`src/rtl/program_loader_pkg.sv`:
```
// Shared definitions for the program loader: FSM state encoding and error codes.
package program_loader_pkg;

  typedef enum logic [3:0] {
    ST_IDLE,
    ST_LEN_HI,
    ST_LEN_LO,
    ST_DATA_HI,
    ST_DATA_LO,
    ST_WRITE,
    ST_CHK_HI,
    ST_CHK_LO,
    ST_DONE,
    ST_ERROR
  } loader_state_e;

  localparam logic [1:0] ERR_NONE     = 2'd0;
  localparam logic [1:0] ERR_TIMEOUT  = 2'd1;
  localparam logic [1:0] ERR_CHECKSUM = 2'd2;
  localparam logic [1:0] ERR_LENGTH   = 2'd3;

endpackage

```
`src/rtl/program_loader_timeout.sv`:
```
// Inter-byte timeout for the loader: loadable down-counter, expire flags the last allowed idle cycle.
module program_loader_timeout #(
  parameter int unsigned TIMEOUT_CYCLES = 65535
) (
  input  logic clk,
  input  logic rst_n,
  input  logic load,
  input  logic count_en,
  output logic expire
);

  localparam int unsigned W = $clog2(TIMEOUT_CYCLES + 1);
  localparam logic [W-1:0] LOAD_VAL = W'(TIMEOUT_CYCLES);

  logic [W-1:0] cnt_q, cnt_d;

  always_comb begin
    cnt_d = cnt_q;
    if (load) begin
      cnt_d = LOAD_VAL;
    end else if (count_en && (cnt_q != '0)) begin
      cnt_d = cnt_q - W'(1);
    end
  end

  // Fires on the idle cycle that would bring the elapsed count up to TIMEOUT_CYCLES.
  assign expire = count_en && !load && (cnt_q == W'(1));

  always_ff @(posedge clk or negedge rst_n) begin
    if (!rst_n) begin
      cnt_q <= '0;
    end else begin
      cnt_q <= cnt_d;
    end
  end

endmodule

```
`src/rtl/program_loader.sv`:
```
// Streams a length-prefixed, XOR-checksummed program image from a byte link into
// program memory while holding the CPU in reset.
//
// state    | meaning
// IDLE     | after reset, CPU held in reset, waiting for start
// LEN_HI   | waiting for high byte of word count
// LEN_LO   | waiting for low byte of word count, length checked on accept
// DATA_HI  | waiting for high byte of next data word
// DATA_LO  | waiting for low byte of next data word
// WRITE    | one-cycle write strobe to program memory
// CHK_HI   | waiting for high byte of checksum
// CHK_LO   | waiting for low byte of checksum, compared on accept
// DONE     | image loaded, CPU released
// ERROR    | load failed, error code held, CPU held in reset
module program_loader
  import program_loader_pkg::*;
#(
  parameter int unsigned ADDR_WIDTH     = 12,
  parameter int unsigned TIMEOUT_CYCLES = 65535
) (
  input  logic                  clk,
  input  logic                  reset,
  input  logic                  start,
  input  logic [7:0]            rx_data,
  input  logic                  rx_valid,
  output logic                  rx_ready,
  output logic [ADDR_WIDTH-1:0] mem_address,
  output logic [15:0]           mem_data_in,
  output logic                  mem_write_enable,
  output logic                  cpu_reset,
  output logic                  busy,
  output logic                  done,
  output logic [1:0]            error
);

  localparam int unsigned MAX_WORDS = 1 << ADDR_WIDTH;
  localparam int unsigned RW        = ADDR_WIDTH + 1;

  loader_state_e         state_q, state_d;
  logic [ADDR_WIDTH-1:0] addr_q, addr_d;
  logic [RW-1:0]         remaining_q, remaining_d;
  logic [15:0]           chk_q, chk_d;
  logic [15:0]           word_q, word_d;
  logic [7:0]            hi_q, hi_d;
  logic [1:0]            err_q, err_d;

  logic        xfer, idle_like, start_load, to_load, to_count, to_expire;
  logic [15:0] rx_word;

  assign rx_ready   = state_q inside {ST_LEN_HI, ST_LEN_LO, ST_DATA_HI,
                                      ST_DATA_LO, ST_CHK_HI, ST_CHK_LO};
  assign xfer       = rx_valid && rx_ready;
  assign idle_like  = state_q inside {ST_IDLE, ST_DONE, ST_ERROR};
  assign start_load = start && idle_like;
  assign rx_word    = {hi_q, rx_data};
  assign to_load    = xfer || start_load;
  assign to_count   = rx_ready && !xfer;

  program_loader_timeout #(.TIMEOUT_CYCLES(TIMEOUT_CYCLES)) u_timeout (
    .clk      (clk),
    .rst_n    (reset),
    .load     (to_load),
    .count_en (to_count),
    .expire   (to_expire)
  );

  always_comb begin
    state_d     = state_q;
    addr_d      = addr_q;
    remaining_d = remaining_q;
    chk_d       = chk_q;
    word_d      = word_q;
    hi_d        = hi_q;
    err_d       = err_q;

    case (state_q)
      ST_IDLE, ST_DONE, ST_ERROR: begin
        if (start) begin
          state_d     = ST_LEN_HI;
          addr_d      = '0;
          remaining_d = '0;
          chk_d       = '0;
          err_d       = ERR_NONE;
        end
      end
      ST_LEN_HI, ST_DATA_HI, ST_CHK_HI: begin
        if (xfer) begin
          hi_d    = rx_data;
          state_d = loader_state_e'(state_q + 4'd1);
        end
      end
      ST_LEN_LO: begin
        if (xfer) begin
          if (32'(rx_word) > MAX_WORDS) begin
            state_d = ST_ERROR;
            err_d   = ERR_LENGTH;
          end else if (rx_word == 16'd0) begin
            state_d = ST_CHK_HI;
          end else begin
            state_d     = ST_DATA_HI;
            remaining_d = RW'(rx_word);
          end
        end
      end
      ST_DATA_LO: begin
        if (xfer) begin
          word_d  = rx_word;
          state_d = ST_WRITE;
        end
      end
      ST_WRITE: begin
        addr_d      = addr_q + ADDR_WIDTH'(1);
        chk_d       = chk_q ^ word_q;
        remaining_d = remaining_q - RW'(1);
        state_d     = (remaining_q == RW'(1)) ? ST_CHK_HI : ST_DATA_HI;
      end
      ST_CHK_LO: begin
        if (xfer) begin
          if (rx_word == chk_q) begin
            state_d = ST_DONE;
          end else begin
            state_d = ST_ERROR;
            err_d   = ERR_CHECKSUM;
          end
        end
      end
      default: state_d = ST_IDLE;
    endcase

    // Only asserted in receive states without a transfer, so an accepted byte always wins.
    if (to_expire) begin
      state_d = ST_ERROR;
      err_d   = ERR_TIMEOUT;
    end
  end

  always_ff @(posedge clk or negedge reset) begin
    if (!reset) begin
      state_q     <= ST_IDLE;
      addr_q      <= '0;
      remaining_q <= '0;
      chk_q       <= '0;
      word_q      <= '0;
      hi_q        <= '0;
      err_q       <= ERR_NONE;
    end else begin
      state_q     <= state_d;
      addr_q      <= addr_d;
      remaining_q <= remaining_d;
      chk_q       <= chk_d;
      word_q      <= word_d;
      hi_q        <= hi_d;
      err_q       <= err_d;
    end
  end

  assign mem_address      = addr_q;
  assign mem_data_in      = word_q;
  assign mem_write_enable = (state_q == ST_WRITE);
  assign cpu_reset        = (state_q != ST_DONE);
  assign busy             = !idle_like;
  assign done             = (state_q == ST_DONE);
  assign error            = err_q;

endmodule

```
`config.mk`:
```
export PLATFORM = ihp-sg13g2
export DESIGN_NAME = program_loader
export DESIGN_NICKNAME = d
export VERILOG_FILES = /design/src/rtl/program_loader_pkg.sv /design/src/rtl/program_loader_timeout.sv /design/src/rtl/program_loader.sv
export SDC_FILE = /design/constraint.sdc
export NUM_CORES = 1
export LEC_CHECK = 0
export ABC_AREA = 1
export BUFFER_PORTS_ARGS = -buffer_cell sg13g2_buf_2
export CAP_MARGIN = 20
export CORE_MARGIN = 25
export CORE_UTILIZATION = 55
export CTS_CLUSTER_SIZE = 5
export DETAILED_ROUTE_END_ITERATION = 8
export PLACE_DENSITY_LB_ADDON = 0.12
export SETUP_SLACK_MARGIN = 0.1
export SLEW_MARGIN = 25
export SYNTH_ARGS = -nofsm -noshare
export SYNTH_HDL_FRONTEND = slang
export SYNTH_SLANG_ARGS = --single-unit
export TNS_END_PERCENT = 5
```
`constraint.sdc`:
```
create_clock -name clk -period 2 [get_ports clk]
set_input_delay 0.5 -clock clk [delete_from_list [all_inputs] [get_ports clk]]
set_output_delay 0.5 -clock clk [all_outputs]
set_load 0.1 [all_outputs]
```
`ihp-sg13g2_excerpts/config.mk`:
```
# Excerpt of ihp-sg13g2/config.mk
# A value set with ?= is a default, which the design's own settings replace.
export DONT_USE_CELLS += \
sg13g2_lgcp_1 \
sg13g2_sighold \
sg13g2_slgcp_1 \
sg13g2_dfrbp_2
export MIN_ROUTING_LAYER    ?= Metal2
export MAX_ROUTING_LAYER    ?= Metal5
```
`ihp-sg13g2_excerpts/tech.lef`:
```
# Excerpt of ihp-sg13g2/lef/sg13g2_tech.lef
LAYER Metal2
  TYPE ROUTING ;
  DIRECTION VERTICAL ;
  PITCH 0.48 ;
  WIDTH 0.20 ;
END Metal2
LAYER Metal3
  TYPE ROUTING ;
  DIRECTION HORIZONTAL ;
  PITCH 0.42 ;
  WIDTH 0.20 ;
END Metal3
LAYER Metal4
  TYPE ROUTING ;
  DIRECTION VERTICAL ;
  PITCH 0.48 ;
  WIDTH 0.20 ;
END Metal4
LAYER Metal5
  TYPE ROUTING ;
  DIRECTION HORIZONTAL ;
  PITCH 0.42 ;
  WIDTH 0.20 ;
END Metal5
# Excerpt of ihp-sg13g2/lef/sg13g2_stdcell.lef
SITE CoreSite
  CLASS CORE ;
  SIZE 0.48 BY 3.78 ;
END CoreSite
```
`ihp-sg13g2_excerpts/setRC.tcl`:
```
# Excerpt of ihp-sg13g2/setRC.tcl
# Resistance in kohm and capacitance in pF, per um of wire. Final timing uses extracted values instead.
set_layer_rc -layer Metal2 -resistance 2.53519E-03 -capacitance 1.69121E-04
set_layer_rc -layer Metal3 -resistance 1.54329E-03 -capacitance 1.82832E-04
set_layer_rc -layer Metal4 -resistance 6.31424E-04 -capacitance 1.66454E-04
set_layer_rc -layer Metal5 -resistance 6.84051E-04 -capacitance 8.57431E-05
set_wire_rc -signal -resistance 2.07259E-03 -capacitance 1.73072E-04
set_wire_rc -clock -resistance 2.48603E-03 -capacitance 1.44812E-04
```
`ihp-sg13g2_excerpts/cells.lib`:
```
/* Parts of the Liberty data used for synthesis and timing (excerpt, values as in the source).
   Cells: for some kinds of gate, the type with the most total area after synthesis of the first
   run. It also covers part of the worst setup path after synthesis of the first run. Delay tables
   are given for some arcs of that path. Further tables are examples, with their first few index
   points only. Other cells, attributes and tables are omitted. */
/* ihp-sg13g2/lib/sg13g2_stdcell_typ_1p20V_25C.lib */
library (sg13g2_stdcell_typ_1p20V_25C) {
  delay_model : table_lookup;
  capacitive_load_unit (1,pf);
  leakage_power_unit : "1pW";
  time_unit : "1ns";
  voltage_unit : "1V";
  input_threshold_pct_fall : 50;
  input_threshold_pct_rise : 50;
  nom_temperature : 25;
  nom_voltage : 1.2;
  output_threshold_pct_fall : 50;
  output_threshold_pct_rise : 50;
  slew_lower_threshold_pct_fall : 20;
  slew_lower_threshold_pct_rise : 20;
  slew_upper_threshold_pct_fall : 80;
  slew_upper_threshold_pct_rise : 80;
  operating_conditions (sg13g2_stdcell_typ_1p20V_25C) {
    process : 1;
    temperature : 25;
    voltage : 1.2;
  }
  power_lut_template (POWER_7x7ds1) {
    variable_1 : input_transition_time;
    variable_2 : total_output_net_capacitance;
  }
  lu_table_template (TIMING_DELAY_7x7ds1) {
    variable_1 : input_net_transition;
    variable_2 : total_output_net_capacitance;
  }
  power_lut_template (passive_POWER_7x1ds1) {
    variable_1 : input_transition_time;
  }
  cell (sg13g2_a21oi_1) {
    area : 9.072;
    cell_leakage_power : 114.477;
    pin (Y) {
      direction : "output";
      function : "!((A1*A2)+B1)";
    }
    pin (A1) {
      direction : "input";
      capacitance : 0.00301392;
    }
    pin (A2) {
      direction : "input";
      capacitance : 0.00304949;
    }
    pin (B1) {
      direction : "input";
      capacitance : 0.00287829;
    }
  }
  cell (sg13g2_dfrbpq_1) {
    area : 48.9888;
    cell_leakage_power : 510.516;
    pin (Q) {
      direction : "output";
      function : "IQ";
      timing () {
        related_pin : "CLK";
        timing_sense : non_unate;
        timing_type : rising_edge;
        cell_fall (TIMING_DELAY_7x7ds1) {
          index_1 ("0.0186, 0.0966, 0.174, 0.3294, 0.6408, 1.263, 2.5074");
          index_2 ("0.001, 0.0234, 0.039, 0.0648, 0.108, 0.18, 0.3");
          values ( \
            "0.154285, 0.209118, 0.243731, 0.300859, 0.396453, 0.555453, 0.820278", \
            "0.191894, 0.246853, 0.281603, 0.338701, 0.434144, 0.593605, 0.857955", \
            "0.217177, 0.272107, 0.306819, 0.363899, 0.459339, 0.618299, 0.883161", \
            "0.253708, 0.308658, 0.343414, 0.400468, 0.495945, 0.654813, 0.919667", \
            "0.304544, 0.359502, 0.394272, 0.451322, 0.546755, 0.705678, 0.97054", \
            "0.373717, 0.428682, 0.463415, 0.520528, 0.615938, 0.774976, 1.03977", \
            "0.460282, 0.51517, 0.549932, 0.607023, 0.702482, 0.861511, 1.12629" \
          );
        }
      }
    }
    pin (CLK) {
      direction : "input";
      capacitance : 0.00276968;
      internal_power () {
        rise_power (passive_POWER_7x1ds1) {
          index_1 ("0.0186, 0.0966, 0.174");
          values ( \
            "0.0110468, 0.0106605, 0.0106869" \
          );
        }
      }
    }
    pin (D) {
      direction : "input";
      capacitance : 0.00141962;
    }
    pin (RESET_B) {
      direction : "input";
      capacitance : 0.00508666;
    }
    ff (IQ,IQN) {
      clear : "RESET_B'";
      clocked_on : "CLK";
      next_state : "D";
    }
  }
  cell (sg13g2_inv_1) {
    area : 5.4432;
    pin (Y) {
      direction : "output";
      function : "!(A)";
      timing () {
        related_pin : "A";
        timing_sense : negative_unate;
        timing_type : combinational;
        cell_rise (TIMING_DELAY_7x7ds1) {
          index_1 ("0.0186, 0.0966, 0.174, 0.3294, 0.6408, 1.263, 2.5074");
          index_2 ("0.001, 0.0234, 0.039, 0.0648, 0.108, 0.18, 0.3");
          values ( \
            "0.0205647, 0.0848969, 0.128137, 0.199515, 0.318905, 0.518173, 0.849492", \
            "0.0398334, 0.127379, 0.172342, 0.243951, 0.363448, 0.563548, 0.894211", \
            "0.0494593, 0.16103, 0.211237, 0.285953, 0.405855, 0.604919, 0.93662", \
            "0.06145, 0.213087, 0.276414, 0.363301, 0.491278, 0.693125, 1.02497", \
            "0.0755205, 0.288689, 0.374069, 0.487653, 0.64212, 0.86334, 1.20383", \
            "0.0904964, 0.386189, 0.508826, 0.663145, 0.869187, 1.1435, 1.52963", \
            "0.103076, 0.507299, 0.680755, 0.904929, 1.19043, 1.56201, 2.05537" \
          );
        }
      }
    }
    pin (A) {
      direction : "input";
      capacitance : 0.00286745;
    }
  }
  cell (sg13g2_nand2_1) {
    area : 7.2576;
    cell_leakage_power : 81.2456;
    pin (Y) {
      direction : "output";
      function : "!(A*B)";
      internal_power () {
        related_pin : "B";
        rise_power (POWER_7x7ds1) {
          index_1 ("0.0186, 0.0966, 0.174");
          index_2 ("0.001, 0.0234");
          values ( \
            "0.00191815, 0.00206323", \
            "0.00176814, 0.00192937", \
            "0.00188254, 0.00186873" \
          );
        }
      }
    }
    pin (A) {
      direction : "input";
      capacitance : 0.00288593;
    }
    pin (B) {
      direction : "input";
      capacitance : 0.00297812;
    }
  }
  cell (sg13g2_nand4_1) {
    area : 10.8864;
    pin (Y) {
      direction : "output";
      function : "!(A*B*C*D)";
      timing () {
        related_pin : "B";
        timing_sense : negative_unate;
        timing_type : combinational;
        cell_fall (TIMING_DELAY_7x7ds1) {
          index_1 ("0.0186, 0.0966, 0.174, 0.3294, 0.6408, 1.263, 2.5074");
          index_2 ("0.001, 0.0234, 0.039, 0.0648, 0.108, 0.18, 0.3");
          values ( \
            "0.0712232, 0.249198, 0.371532, 0.573904, 0.912287, 1.4768, 2.41725", \
            "0.0971045, 0.281225, 0.404159, 0.607289, 0.945852, 1.51009, 2.45048", \
            "0.115536, 0.311595, 0.435433, 0.638403, 0.97753, 1.54208, 2.48256", \
            "0.142168, 0.366828, 0.495835, 0.701153, 1.0408, 1.60588, 2.54714", \
            "0.179651, 0.458491, 0.602686, 0.821321, 1.16821, 1.73442, 2.67545", \
            "0.235331, 0.597597, 0.774187, 1.02576, 1.4034, 1.98936, 2.93715", \
            "0.322433, 0.80121, 1.02814, 1.34115, 1.78887, 2.44142, 3.4374" \
          );
        }
      }
    }
    pin (A) {
      direction : "input";
      capacitance : 0.00287103;
    }
    pin (B) {
      direction : "input";
      capacitance : 0.00301034;
    }
    pin (C) {
      direction : "input";
      capacitance : 0.00302907;
    }
    pin (D) {
      direction : "input";
      capacitance : 0.00299934;
    }
  }
  cell (sg13g2_o21ai_1) {
    area : 9.072;
    cell_leakage_power : 126.64;
    pin (Y) {
      direction : "output";
      function : "!((A1+A2)*B1)";
    }
    pin (A1) {
      direction : "input";
      capacitance : 0.00337155;
    }
    pin (A2) {
      direction : "input";
      capacitance : 0.0033406;
    }
    pin (B1) {
      direction : "input";
      capacitance : 0.00320963;
    }
  }
}
```
* After elaboration in Yosys (flattened, before gate mapping)
Index checks and enable logic that the tools add are counted.
** Storage, ports and cells
- Register bits after elaboration :: 87
- Bits of input ports :: 12
- Output and inout bits :: 35
** Operators by class
- Add/sub/neg operators :: 4
- Magnitude comparators :: 1
- Equality and inequality tests :: 24
- Mux-type cells :: 29
- Bitwise operators :: 1
- Reductions and logical operators :: 27
** Operators by type and width (count)
- $mux 13 :: 4
- $mux 16 :: 3
- $pmux 13 s3 :: 1
- $pmux 16 s2 :: 1
- $mux 4 :: 7
- $pmux 12 s2 :: 1
- $pmux 4 s6 :: 1
- $ne 3x3->1 const B :: 6
- $eq 16x1->1 const B :: 1
- $eq 16x16->1 :: 1
- $eq 4x3->1 const B :: 4
- $gt 16x13->1 const B :: 1
- $logic_not 16->1 :: 1
- $reduce_bool 16->1 :: 1
- $sub 16x1->16 const B :: 1
- $xor 16x16->16 :: 1
- $eq 13x1->1 const B :: 1
- $sub 13x1->13 const B :: 1
- $add 12x1->12 const B :: 1
- $mux 12 :: 1
- $mux 2 :: 6
- $reduce_and 5->1 :: 2
- $eq 4x2->1 const B :: 2
- $eq 4x4->1 const B :: 2
- 19 further kinds :: 35

* Logic depth before layout (Yosys ltp)
Gate-level depths: netlist of the first run.
- Depth in word-level cells :: 9
- Depth in mapped cells :: 13
- Gate-level depth less buffers :: 12

* By module
A second synthesis of the first run with hierarchy kept.
** Unflattened totals
- Cells, all modules :: 618
- Area total of the unflattened synthesis :: 8859.2 µm²
** Modules (own cells, without submodules)
- program_loader :: instances 1, cells an instance 476, area each 7055.7 µm², sequential area each 3478.2 µm²
- program_loader_timeout :: instances 1, cells an instance 142, area each 1803.5 µm², sequential area each 783.8 µm²

* Least setup slack after synthesis of the first run
Ideal clock, no wire load.
- Path type :: register -> output
- Start point :: reg state_q[1]
- End point :: out done
- Arrival :: 1920 ps
- Data required time :: 1500 ps
- Setup slack :: -420 ps
- Cell stages (with the launch flop) :: 5
- Path buffers :: 1
- Cell sequence :: dfrbpq_1 > buf_4 > inv_2 > nand4_1 > inv_1
** On the way
- Cells in the longest elaborated chain, start to end :: 1
** RTL lines
- start: declaration :: RTL line program_loader.sv:39 : loader_state_e state_q, state_d;
- start signal: assignment :: RTL line program_loader.sv:147 : state_q <= state_d;
- $eq 4x4->1 :: RTL line program_loader.sv:162 : assign done = (state_q == ST_DONE);
- end: declaration :: RTL line program_loader.sv:32 : output logic done,
Every way passes these cells.

* Final worst setup path of the first run
- Start point :: reg state_q[0]
- End point :: out rx_ready
** On the way
- Cells in the longest elaborated chain, start to end :: 2
- Elaborated cells between the ends (all ways) :: 7
** RTL lines
- $eq 4x1->1 (tied with other cells) :: RTL line program_loader.sv:50 : assign rx_ready = state_q inside {ST_LEN_HI, ST_LEN_LO, ST_DATA_HI,
- $reduce_bool 6->1 (*) :: RTL line program_loader.sv:50
- end: declaration :: RTL line program_loader.sv:26 : output logic rx_ready,
Every way passes the cells marked *; elsewhere a longest branch is shown, timed or not.

* Cells and area after synthesis of the first run, for the excerpt's cell types
** Instances and area
- dfrbpq_1 :: count 87, area 4262.0 µm²
- nand2_1 :: count 115, area 834.6 µm²
- o21ai_1 :: count 60, area 544.3 µm²
- a21oi_1 :: count 50, area 453.6 µm²
- inv_1 :: count 59, area 321.1 µm²
- nand4_1 :: count 6, area 65.3 µm²
- other types (25) :: count 222, area 2202.5 µm²
- total :: count 599, area 8683.5 µm²

* Slew, load and delay along the worst setup path after synthesis of the first run
Ideal clock, no wire load.
** Start of the path
- Path type :: register -> output
- Clock arrival at the launching flip-flop :: 0.0000 ns
** Arc by arc
- dfrbpq_1 :: timing arc CLK to Q, edges rise to fall, input transition 0.0000 ns, output load 0.0036 pF, cell delay 0.1515 ns
- buf_4 :: timing arc A to X, edges fall to fall, input transition 0.0218 ns, output load 0.0268 pF, cell delay 0.0818 ns
- inv_2 :: timing arc A to Y, edges fall to rise, input transition 0.0352 ns, output load 0.0093 pF, cell delay 0.0344 ns
- nand4_1 :: timing arc B to Y, edges rise to fall, input transition 0.0294 ns, output load 0.1028 pF, cell delay 0.8763 ns
- inv_1 :: timing arc A to Y, edges fall to rise, input transition 1.1065 ns, output load 0.1000 pF, cell delay 0.7763 ns
** At the end point
- Arrival :: 1.9204 ns
- Data required time :: 1.5000 ns
- Setup slack :: -0.4204 ns

==> results of run 1 <==
==> stage by stage <==
| step | total power [mW] | TNS, ps | util (%) | setup WS [ps] |
|---|---|---|---|---|
| 6_report | 7.06 | 0 | 64.0 | 207 |
| 3_3_place_gp | 5.96 | 0 | 61.0 | 287 |
| 2_1_floorplan | 5.46 | -79.1 | - | -79.1 |
| 5_1_grt | 7.47 | 0 | 64.0 | 101 |
| 3_5_place_dp | 6.02 | 0 | 61.0 | 230 |
| 4_1_cts | 7.10 | 0 | 64.0 | 196 |
==> placed cells by master, fill, tap and decap left out, types with 2 or more instances in the layout <==
cell type,instances
nand2_1,115
o21ai_1,60
nand4_1,6
xnor2_1,4
nand3_1,34
and3_1,16
nor2_2,11
buf_8,16
a22oi_1,6
buf_2,47
mux2_1,2
nand3b_1,3
nor2_1,60
inv_4,4
inv_1,67
nand2b_1,9
nand2b_2,2
nor3_1,22
a21oi_1,50
nand2_2,7
buf_1,45
xor2_1,13
inv_2,2
dfrbpq_1,87
==> cell families (layout without fill, tap and decap cells) <==
kind of cell              after synthesis  after routing  share of synthesized area (%)
muxes                                   2              2                          0.418
buffers and inverters                  85            182                           6.94
AOI/OAI and AO/OA                     119            119                           12.7
and+or+nand+nor                       289            289                           28.0
DFF                                    87             87                           49.1
xor gates and xnor gates               17             17                           2.84
==> repair_timing <==
action | in CTS | in global routing
resized for setup | 1 | 0
endpoints found under the setup margin | 1 | 0
setup buffers | 0 | 0
==> sequential cells by signal (all words and copies together) (netlist names) <==
| register | count |
|---|---|
| u_timeout.cnt_q | 16 |
| hi_q | 8 |
| chk_q | 16 |
| remaining_q | 13 |
| error | 2 |
| mem_data_in | 16 |
| mem_address | 12 |
| state_q | 4 |
==> metal layers <==
metal	wire (um)	up-vias
Metal4	564	0
Metal1	-	2226
Metal5	0	-
Metal3	6960	102
Metal2	8880	1947
==> synthesized netlist by cell type, drive strengths merged, types with 2 or more instances <==
cell type,count,share of area [%]
nand2,122,10
dfrbpq,87,49
nor2,71,6.4
inv,64,4.2
o21ai,60,6.3
a21oi,51,5.4
nand3,34,3.6
nor3,23,2.4
buf,21,2.7
and3,16,2.3
xor2,13,2.2
nand2b,11,1.3
a22oi,6,0.75
nand4,6,0.75
xnor2,4,0.67
nand3b,3,0.44
mux2,2,0.42
nor2b,2,0.25
==> report_power, final <==
group / switching (mW) / total, mW / internal, mW
registers: 0.338 / 3.46 / 3.12
clock network: 0.450 / 1.07 / 0.616
logic: 1.85 / 2.54 / 0.694
total: 2.63 / 7.06 / 4.43
==> area by class of cell <==
cell class	count	area (um^2)	area share, %
Clock buffer	17	392	4.06
Clock inverter	9	49.0	0.507
Inverter	64	374	3.87
Multi-Input combinational cell	427	3830	39.6
Sequential cell	87	4260	44.1
Timing Repair Buffer	92	753	7.80
==> worst reg2reg max path, stage by stage, from the launching register on <==
cell	delay (ps)
dfrbpq_1	240
inv_4	60
buf_1	110
nor2_1	80
nor3_1	60
inv_1	100
nor2_1	100
nor2_1	200
nand2_1	260
buf_1	190
o21ai_1	70
o21ai_1	60
==> worst max-delay path by stage <==
| stage | to | slack, ps | cells past startpoint |
|---|---|---|---|
| finish | rx_ready | 210 | 5 |
| detailed placement | remaining_q[11] | 230 | 12 |
| floorplan | done | -80 | 4 |
| global route | mem_write_enable | 100 | 5 |
| global placement | remaining_q[9] | 290 | 12 |
| CTS | rx_ready | 200 | 5 |
==> run metrics, run 1 <==
Worst R2R Start state_q[0]; drt pass-1 iters 5; die height 176 um; failing checks fanout limit; final instance area 9660 um^2; CTS tree built; Die Wd between 150 and 200 um; area post-placement 9210 um^2; WHS Endpoint error[1]; sequential element share of the synthesized area 49.1%; nets@finish around 700; number of max-cap violations 0; wire per inst roughly 24 um; Max Transition Viols Final 0; Syn Area/Cell roughly 14 um^2; Tapcell Cnt 0; die area 30900 um^2; Crit path required time approximately 1500 ps; hold path start error[1]; initial antenna violation count 0; drt total wl 16400 um; CP Cell Sequence inv_4 -> buf_1 -> o21ai_1 -> nand2_2 -> buf_2; endpoints failing hold 0; final RePlAce weighted congestion approximately 0.50; number of global-route vias before repair 4247; Mapped Cells between 500 and 600; DR vias 4275; Syn Nets roughly 610; max-fanout violation count 1; CTS Sinks between 80 and 90; first-pass GRT wire length 26700 um; antenna-violating nets left 0; Hold Path Depth 2; Finish-stage setup viols 0; Yosys cell types 31; Critical Path Max Stage Delay 240 ps; PwrDens 732 nW/um^2; crit path time final 1790 ps; CTS HTree Levels 4; critical path peak fanout 5; CP startpoint kind register; GR peak layer Metal2; CP endpoint kind output pin; Min-Delay Path Class reg -> reg; largest net degree at the start of global routing 17; Yosys warnings 1; type of the worst setup path reg -> out; CTS buffer count 17; Slowest-stage cell, CP dfrbpq_1; initial core utilization 57.5%; grt ovf 0; Clock Path Buffers 2; initial drt markers 324; Ant. Diodes 0; status finished, violations left; hold slack roughly 290 ps; share of layout cells above drive strength 1 13.4%; DRC errors left 0; Buf+Inv Stages, Crit Path 3; leak pwr 393 nW; Metal2 GRT Util about a fifth; Site Rows 32; Vias/cell about 6; Clock transition at path regs roughly 30 ps; Skew-Pair Late Insertion Delay about 330 ps; Top delay family on crit path buffers and inverters; reg-to-reg slack, setup 350 ps; hold buffers post-CTS 0; grt Metal3 use 11.0%; dpl hpwl approximately 13000 um; # IOs 47; GR Util Metal4 0%; Final Skew roughly 5.2 ps; Synth Cell Area between 8000 and 9000 um^2; Reg2Reg Depth 11; period utilization about 90%; peak supply drop 18.1 mV; filler instances 763; area delta synth->final 11.2%; core area approximately 15000 um^2; GRT Overall Usage 7.40%; Main synth FF type dfrbpq_1; worst-margin pin slew 297 ps; placed cells 670; Crit path arrival time around 1300 ps; CTS root buffer buf_4; Finished Layout Cells 696; Crit Reg-Reg Endpoint remaining_q[9]; Synth Register Bits 87; relative slew slack 88.2%; Setup crit start state_q[0]; port bufs 46; RSZ-0062 raised after global routing no; Highest Clock Rate 0.558 GHz
Note: power is estimated with default switching activity, not from simulation.
==> inputs of run 2 (changes only) <==
--- a/config.mk
+++ b/config.mk
@@ -13,8 +13,9 @@
 export CTS_CLUSTER_SIZE = 5
 export DETAILED_ROUTE_END_ITERATION = 8
 export PLACE_DENSITY_LB_ADDON = 0.12
+export REMOVE_ABC_BUFFERS = 1
 export SETUP_SLACK_MARGIN = 0.1
-export SLEW_MARGIN = 25
+export SLEW_MARGIN = 20
 export SYNTH_ARGS = -nofsm -noshare
 export SYNTH_HDL_FRONTEND = slang
 export SYNTH_SLANG_ARGS = --single-unit
==> run 2 against run 1 <==
The flow still finishes with violations (fanout limit). Die area unchanged. Power down 0.21%. Flip-flop and latch count unchanged. Critical path type unchanged. Largest cell class unchanged. Highest routed layer unchanged.
==> run metrics, run 2 (synthesis gave the netlist of run 1 again) <==
status finished, violations left; failing checks fanout limit; Sw Ratio 37.2%; power share of the sequential group 48.8%; clock share of power 15.3%; Combinational Power Share 35.9%; # IOs 47; grt ovf 0; Final Skew ~5.1 ps; PwrDens 728 nW/um^2; placed cells 673; Crit path arrival time 1230 ps; endpoints failing hold 0; share of layout cells above drive strength 1 a little over an eighth; CP endpoint kind output pin; CTS HTree Levels 4; Site Rows 32; PnR worst setup slack between 200 and 300 ps; first-pass GRT wire length 26000 um; period utilization 86.4%; initial core utilization between 50% and 60%; Clock transition at path regs 40 ps; Skew-Pair Late Insertion Delay about 340 ps; PostCTS Resize Cnt 1; core area 15100 um^2; Reg2Reg Depth 11; initial drt markers 178; CTS buffer count 17; number of max-cap violations 0; Tapcell Cnt 0; CTS tree built; Hold Path Depth 2; CTS Sinks 87; Die Wd 176 um; Crit path required time roughly 1500 ps; relative slew slack 88.4%; worst-margin pin slew around 300 ps; Switching Power between 2 and 3 mW; max-fanout violation count 1; Setup Slack @ Placement 244 ps; Post-CTS Setup Bufs 0; commonest non-fill, non-tap cells in the layout nand2_1, dfrbpq_1, inv_1; leak pwr 385 nW; Ant. Diodes 0; GRT Overall Usage 7.18%; Max Transition Viols Final 0; Highest Clock Rate 0.578 GHz; die area 30900 um^2; peak supply drop 10.8 mV; CTS root buffer buf_4; wire per inst 22.9 um; largest net degree at the start of global routing 17; Tot Pwr 7.05 mW; Fin Setup TNS 0 ps; crit path time final 1730 ps; area delta synth->final 11.5%; DR vias 4223; Vias/cell approximately 6; critical path peak fanout 7; RSZ-0062 raised after global routing yes; type of the worst setup path reg -> out; nets@finish 704; initial antenna violation count 0; DRC errors left 0; drt pass-1 iters 4; antenna-violating nets left 0; drt total wl 16000 um; Clock Path Buffers 2; fin util 64.1%; final RePlAce weighted congestion 0.482; die height 176 um; leading cell type in the layout, fill and taps excluded nand2_1; Finished Layout Cells approximately 700; Finish-stage setup viols 0; port bufs 46; hold buffers post-CTS 0; Min-Delay Path Class reg -> reg; dpl hpwl 12500 um; number of global-route vias before repair 4287; CP startpoint kind register; Pint 4.43 mW
## run 2: changes by cell type in the layout (fill, tap and decap cells not counted)
cell / delta
buf_1: +1
buf_2: +1
buf_4: +1
inv_1: +1
inv_2: +1
inv_4: -2
## run 2: worst max-delay path, cell delays in order, from the launching register on
cell      delay, ps
dfrbpq_1        200
inv_1            60
nor2_2           90
inv_1            60
nor3_2          130
buf_2           160
buf_4           190
## run 2: area by class of cell
class / instances / area, um^2
Timing Repair Buffer: 95 / 784
Multi-Input combinational cell: 427 / 3830
Inverter: 64 / 365
Clock buffer: 17 / 392
Clock inverter: 9 / 49.0
Sequential cell: 87 / 4260
Fill cell: 789 / 5420
## run 2: layer usage
metal	GRT usage (%)	wire [um]
Metal2	17.8	8320
Metal3	11.5	7210
Metal5	0	0
Metal4	0.101	498
## run 2: final timing paths
kind	startpoint	slack, ps	endpoint
hold / removal	error[0]	290	error[0]
setup / recovery	state_q[2]	270	mem_write_enable
hold reg to reg	error[0]	290	error[0]
max in group asynchronous	reset	1080	chk_q[13]
min in group asynchronous	reset	410	mem_address[11]
setup reg to reg	state_q[0]	300	remaining_q[4]
## run 2: power by group through the flow
stage | clock network, mW | logic [mW] | registers [mW]
after floorplan | 0 | 1.33 | 3.98
after global routing | 1.17 | 2.79 | 3.49
after CTS | 1.10 | 2.54 | 3.44
after global placement | 0 | 2.49 | 3.45
after detailed placement | 0 | 2.53 | 3.46
final | 1.08 | 2.53 | 3.44
## run 2: through the flow
stage               hold WS (ps)  area, um^2
floorplan                    264        8450
global placement             276        9220
detailed placement           282        9220
CTS                          292        9670
global route                 310        9680
finish                       291        9680
==> inputs of run 3 (changes only) <==
--- a/config.mk
+++ b/config.mk
@@ -5,11 +5,10 @@
 export SDC_FILE = /design/constraint.sdc
 export NUM_CORES = 1
 export LEC_CHECK = 0
-export ABC_AREA = 1
 export BUFFER_PORTS_ARGS = -buffer_cell sg13g2_buf_2
 export CAP_MARGIN = 20
 export CORE_MARGIN = 25
-export CORE_UTILIZATION = 55
+export CORE_UTILIZATION = 64
 export CTS_CLUSTER_SIZE = 5
 export DETAILED_ROUTE_END_ITERATION = 8
 export PLACE_DENSITY_LB_ADDON = 0.12
==> run 3 against run 2 <==
The run still ends with fanout limit unresolved. Cell count shrank 16%. Die area shrank 13%. Global-route usage grew 0.94 points. Wire length shrank 4.3%. Maximum frequency shrank 1.8%. Clock power is essentially flat. Register-to-register slack gained 90 ps. Flip-flop and latch count is the same.
==> run metrics, run 3 <==
status finished, violations left; failing checks fanout limit; largest cells by area after synthesis dfrbpq_1, o21ai_1, mux2_1; Reg2Reg Depth 8; Syn Area/Cell 17.1 um^2; Mapped Cells 489; # IOs 47; Crit Reg-Reg Endpoint chk_q[1]; leading cell type in the layout, fill and taps excluded dfrbpq_1; initial antenna violation count 0; drt pass-1 iters 4; PnR worst setup slack between 200 and 250 ps; Critical Path Max Stage Delay 250 ps; Crit path arrival time 1260 ps; port bufs 46; Tapcell Cnt 0; type of the worst setup path reg -> out; Synth Register Bits 87; number of global-route vias before repair 3874; Top delay family on crit path buffers and inverters; Slowest-stage cell, CP o21ai_1; fin util 75.6%; period utilization just under 90%; CTS Sinks 87; Clock Path Buffers 2; sequential element share of the synthesized area 51.1%; Yosys warnings 1; Main synth FF type dfrbpq_1; number of max-cap violations 0; Final Skew around 6.3 ps; relative slew slack around four fifths; Clock transition at path regs 40 ps; initial drt markers 222; Hold Path Depth 2; hold buffers post-CTS 0; PostCTS Resize Cnt 0; share of layout cells above drive strength 1 12.1%; grt ovf 0; first-pass GRT wire length 24900 um; cell taking the most area after synthesis dfrbpq_1; critical path peak fanout 6; Buf+Inv Stages, Crit Path 3; crit path time final 1760 ps; CP endpoint kind output pin; Yosys cell types 33; Min-Delay Path Class reg -> reg; Post-CTS Setup Bufs 0; initial core utilization around 67%; DR vias 3842; Synth Cell Area 8340 um^2; Skew-Pair Late Insertion Delay 330 ps; CTS tree built; max-fanout violation count 1; worst-margin pin slew 480 ps; Die Wd 164 um; die area 27000 um^2; final RePlAce weighted congestion 0.509; Worst Setup EP rx_ready; nets@finish 591; CTS HTree Levels 4; Max Transition Viols Final 0; post-synth top area share 51.1%; endpoints failing hold 0; CP startpoint kind register; area delta synth->final 12.6%; Finish-stage setup viols 0; final instance area 9390 um^2; Highest Clock Rate between 0.5 and 0.6 GHz; antenna-violating nets left 0; commonest non-fill, non-tap cells in the layout dfrbpq_1, nor2_1, o21ai_1, nand2_1, buf_1; leak pwr 247 nW; Finished Layout Cells 586; PwrDens 756 nW/um^2; Setup crit start state_q[1]; Site Rows 29; Ant. Diodes 0; most common cell in the netlist dfrbpq_1; die height ~160 um; wire per inst ~26 um; area post-placement 8950 um^2; GRT Overall Usage 8.12%; CTS buffer count 17; CTS root buffer buf_4; peak supply drop 8.05 mV; CP Cell Sequence buf_1 -> o21ai_1 -> inv_1 -> buf_2; Crit path required time 1500 ps; Worst R2R Start state_q[1]; RSZ-0062 raised after global routing no; core area between 10000 and 15000 um^2; drt total wl 15300 um; Setup Slack @ Placement 104 ps; dpl hpwl 11800 um; largest net degree at the start of global routing 17; Post-synth top cells dfrbpq_1, nor2_1, nand2_1, o21ai_1, mux2_1; Worst path depth 4; placed cells 560; reg-to-reg slack, setup 390 ps; DRC errors left 0; Vias/cell 6.56
run 3: changes by cell type after synthesis, sizes merged, moves of 7 or more:
cell / change
nand2: -71
inv: -47
a21oi: -35
mux2: +23
nor4: +22
nand3: -17
xnor2: +16
nor2: -15
and3: -14
nor3: -14
o21ai: -9
a22oi: +7
xor2: +7
run 3: cell type report:
type | instances | area (um^2)
fill | 542 | 3030
inverter | 17 | 92.5
multi-input combinational | 358 | 3710
timing repair buffer | 98 | 882
clock buffer | 17 | 392
sequential | 87 | 4260
clock inverter | 9 | 49.0
run 3: where the power goes:
group          total [mW]  internal, mW  switching, mW
clock                1.06         0.616          0.440
combinational        2.61         0.855           1.76
sequential           3.43          3.08          0.346
total                7.10          4.55           2.55
run 3: worst reg2reg max path: cells and delay by family (launching register included):
family | cells | stage delay [ps]
AND/OR/NAND/NOR | 3 | 380
XOR/XNOR | 1 | 110
buffers and inverters | 4 | 770
flip-flops | 1 | 220
run 3: worst min path at each step:
stage	end	startpoint	slack [ps]
floorplan	remaining_q[10]	remaining_q[10]	270
global placement	remaining_q[10]	remaining_q[10]	290
detailed placement	remaining_q[10]	remaining_q[10]	300
CTS	remaining_q[10]	remaining_q[10]	300
global route	remaining_q[10]	remaining_q[10]	320
finish	remaining_q[10]	remaining_q[10]	310
run 3: kinds of logic after synthesis:
| group | share of synthesized area (%) |
|---|---|
| and+or+nand+nor | 21.8 |
| AOI/OAI and AO/OA | 10.3 |
| DFF | 51.1 |
| buffers and inverters | 4.39 |
| xor gates and xnor gates | 6.96 |
| muxes | 5.44 |
run 3: metrics by stage:
stage          hold WS (ps)  power, mW  setup TNS, ps
6_report                309       7.10              0
5_1_grt                 316       7.46              0
2_1_floorplan           270       5.30         -25620
4_1_cts                 304       7.12              0
3_5_place_dp            298       6.05              0
3_3_place_gp            286       5.98              0
run 3: metal layers:
metal	vias up	GRT usage [%]	wire (um)
Metal2	1766	20.6	7890
Metal1	1964	-	-
Metal3	110	12.6	6810
Metal5	-	0	14
Metal4	2	0.204	610
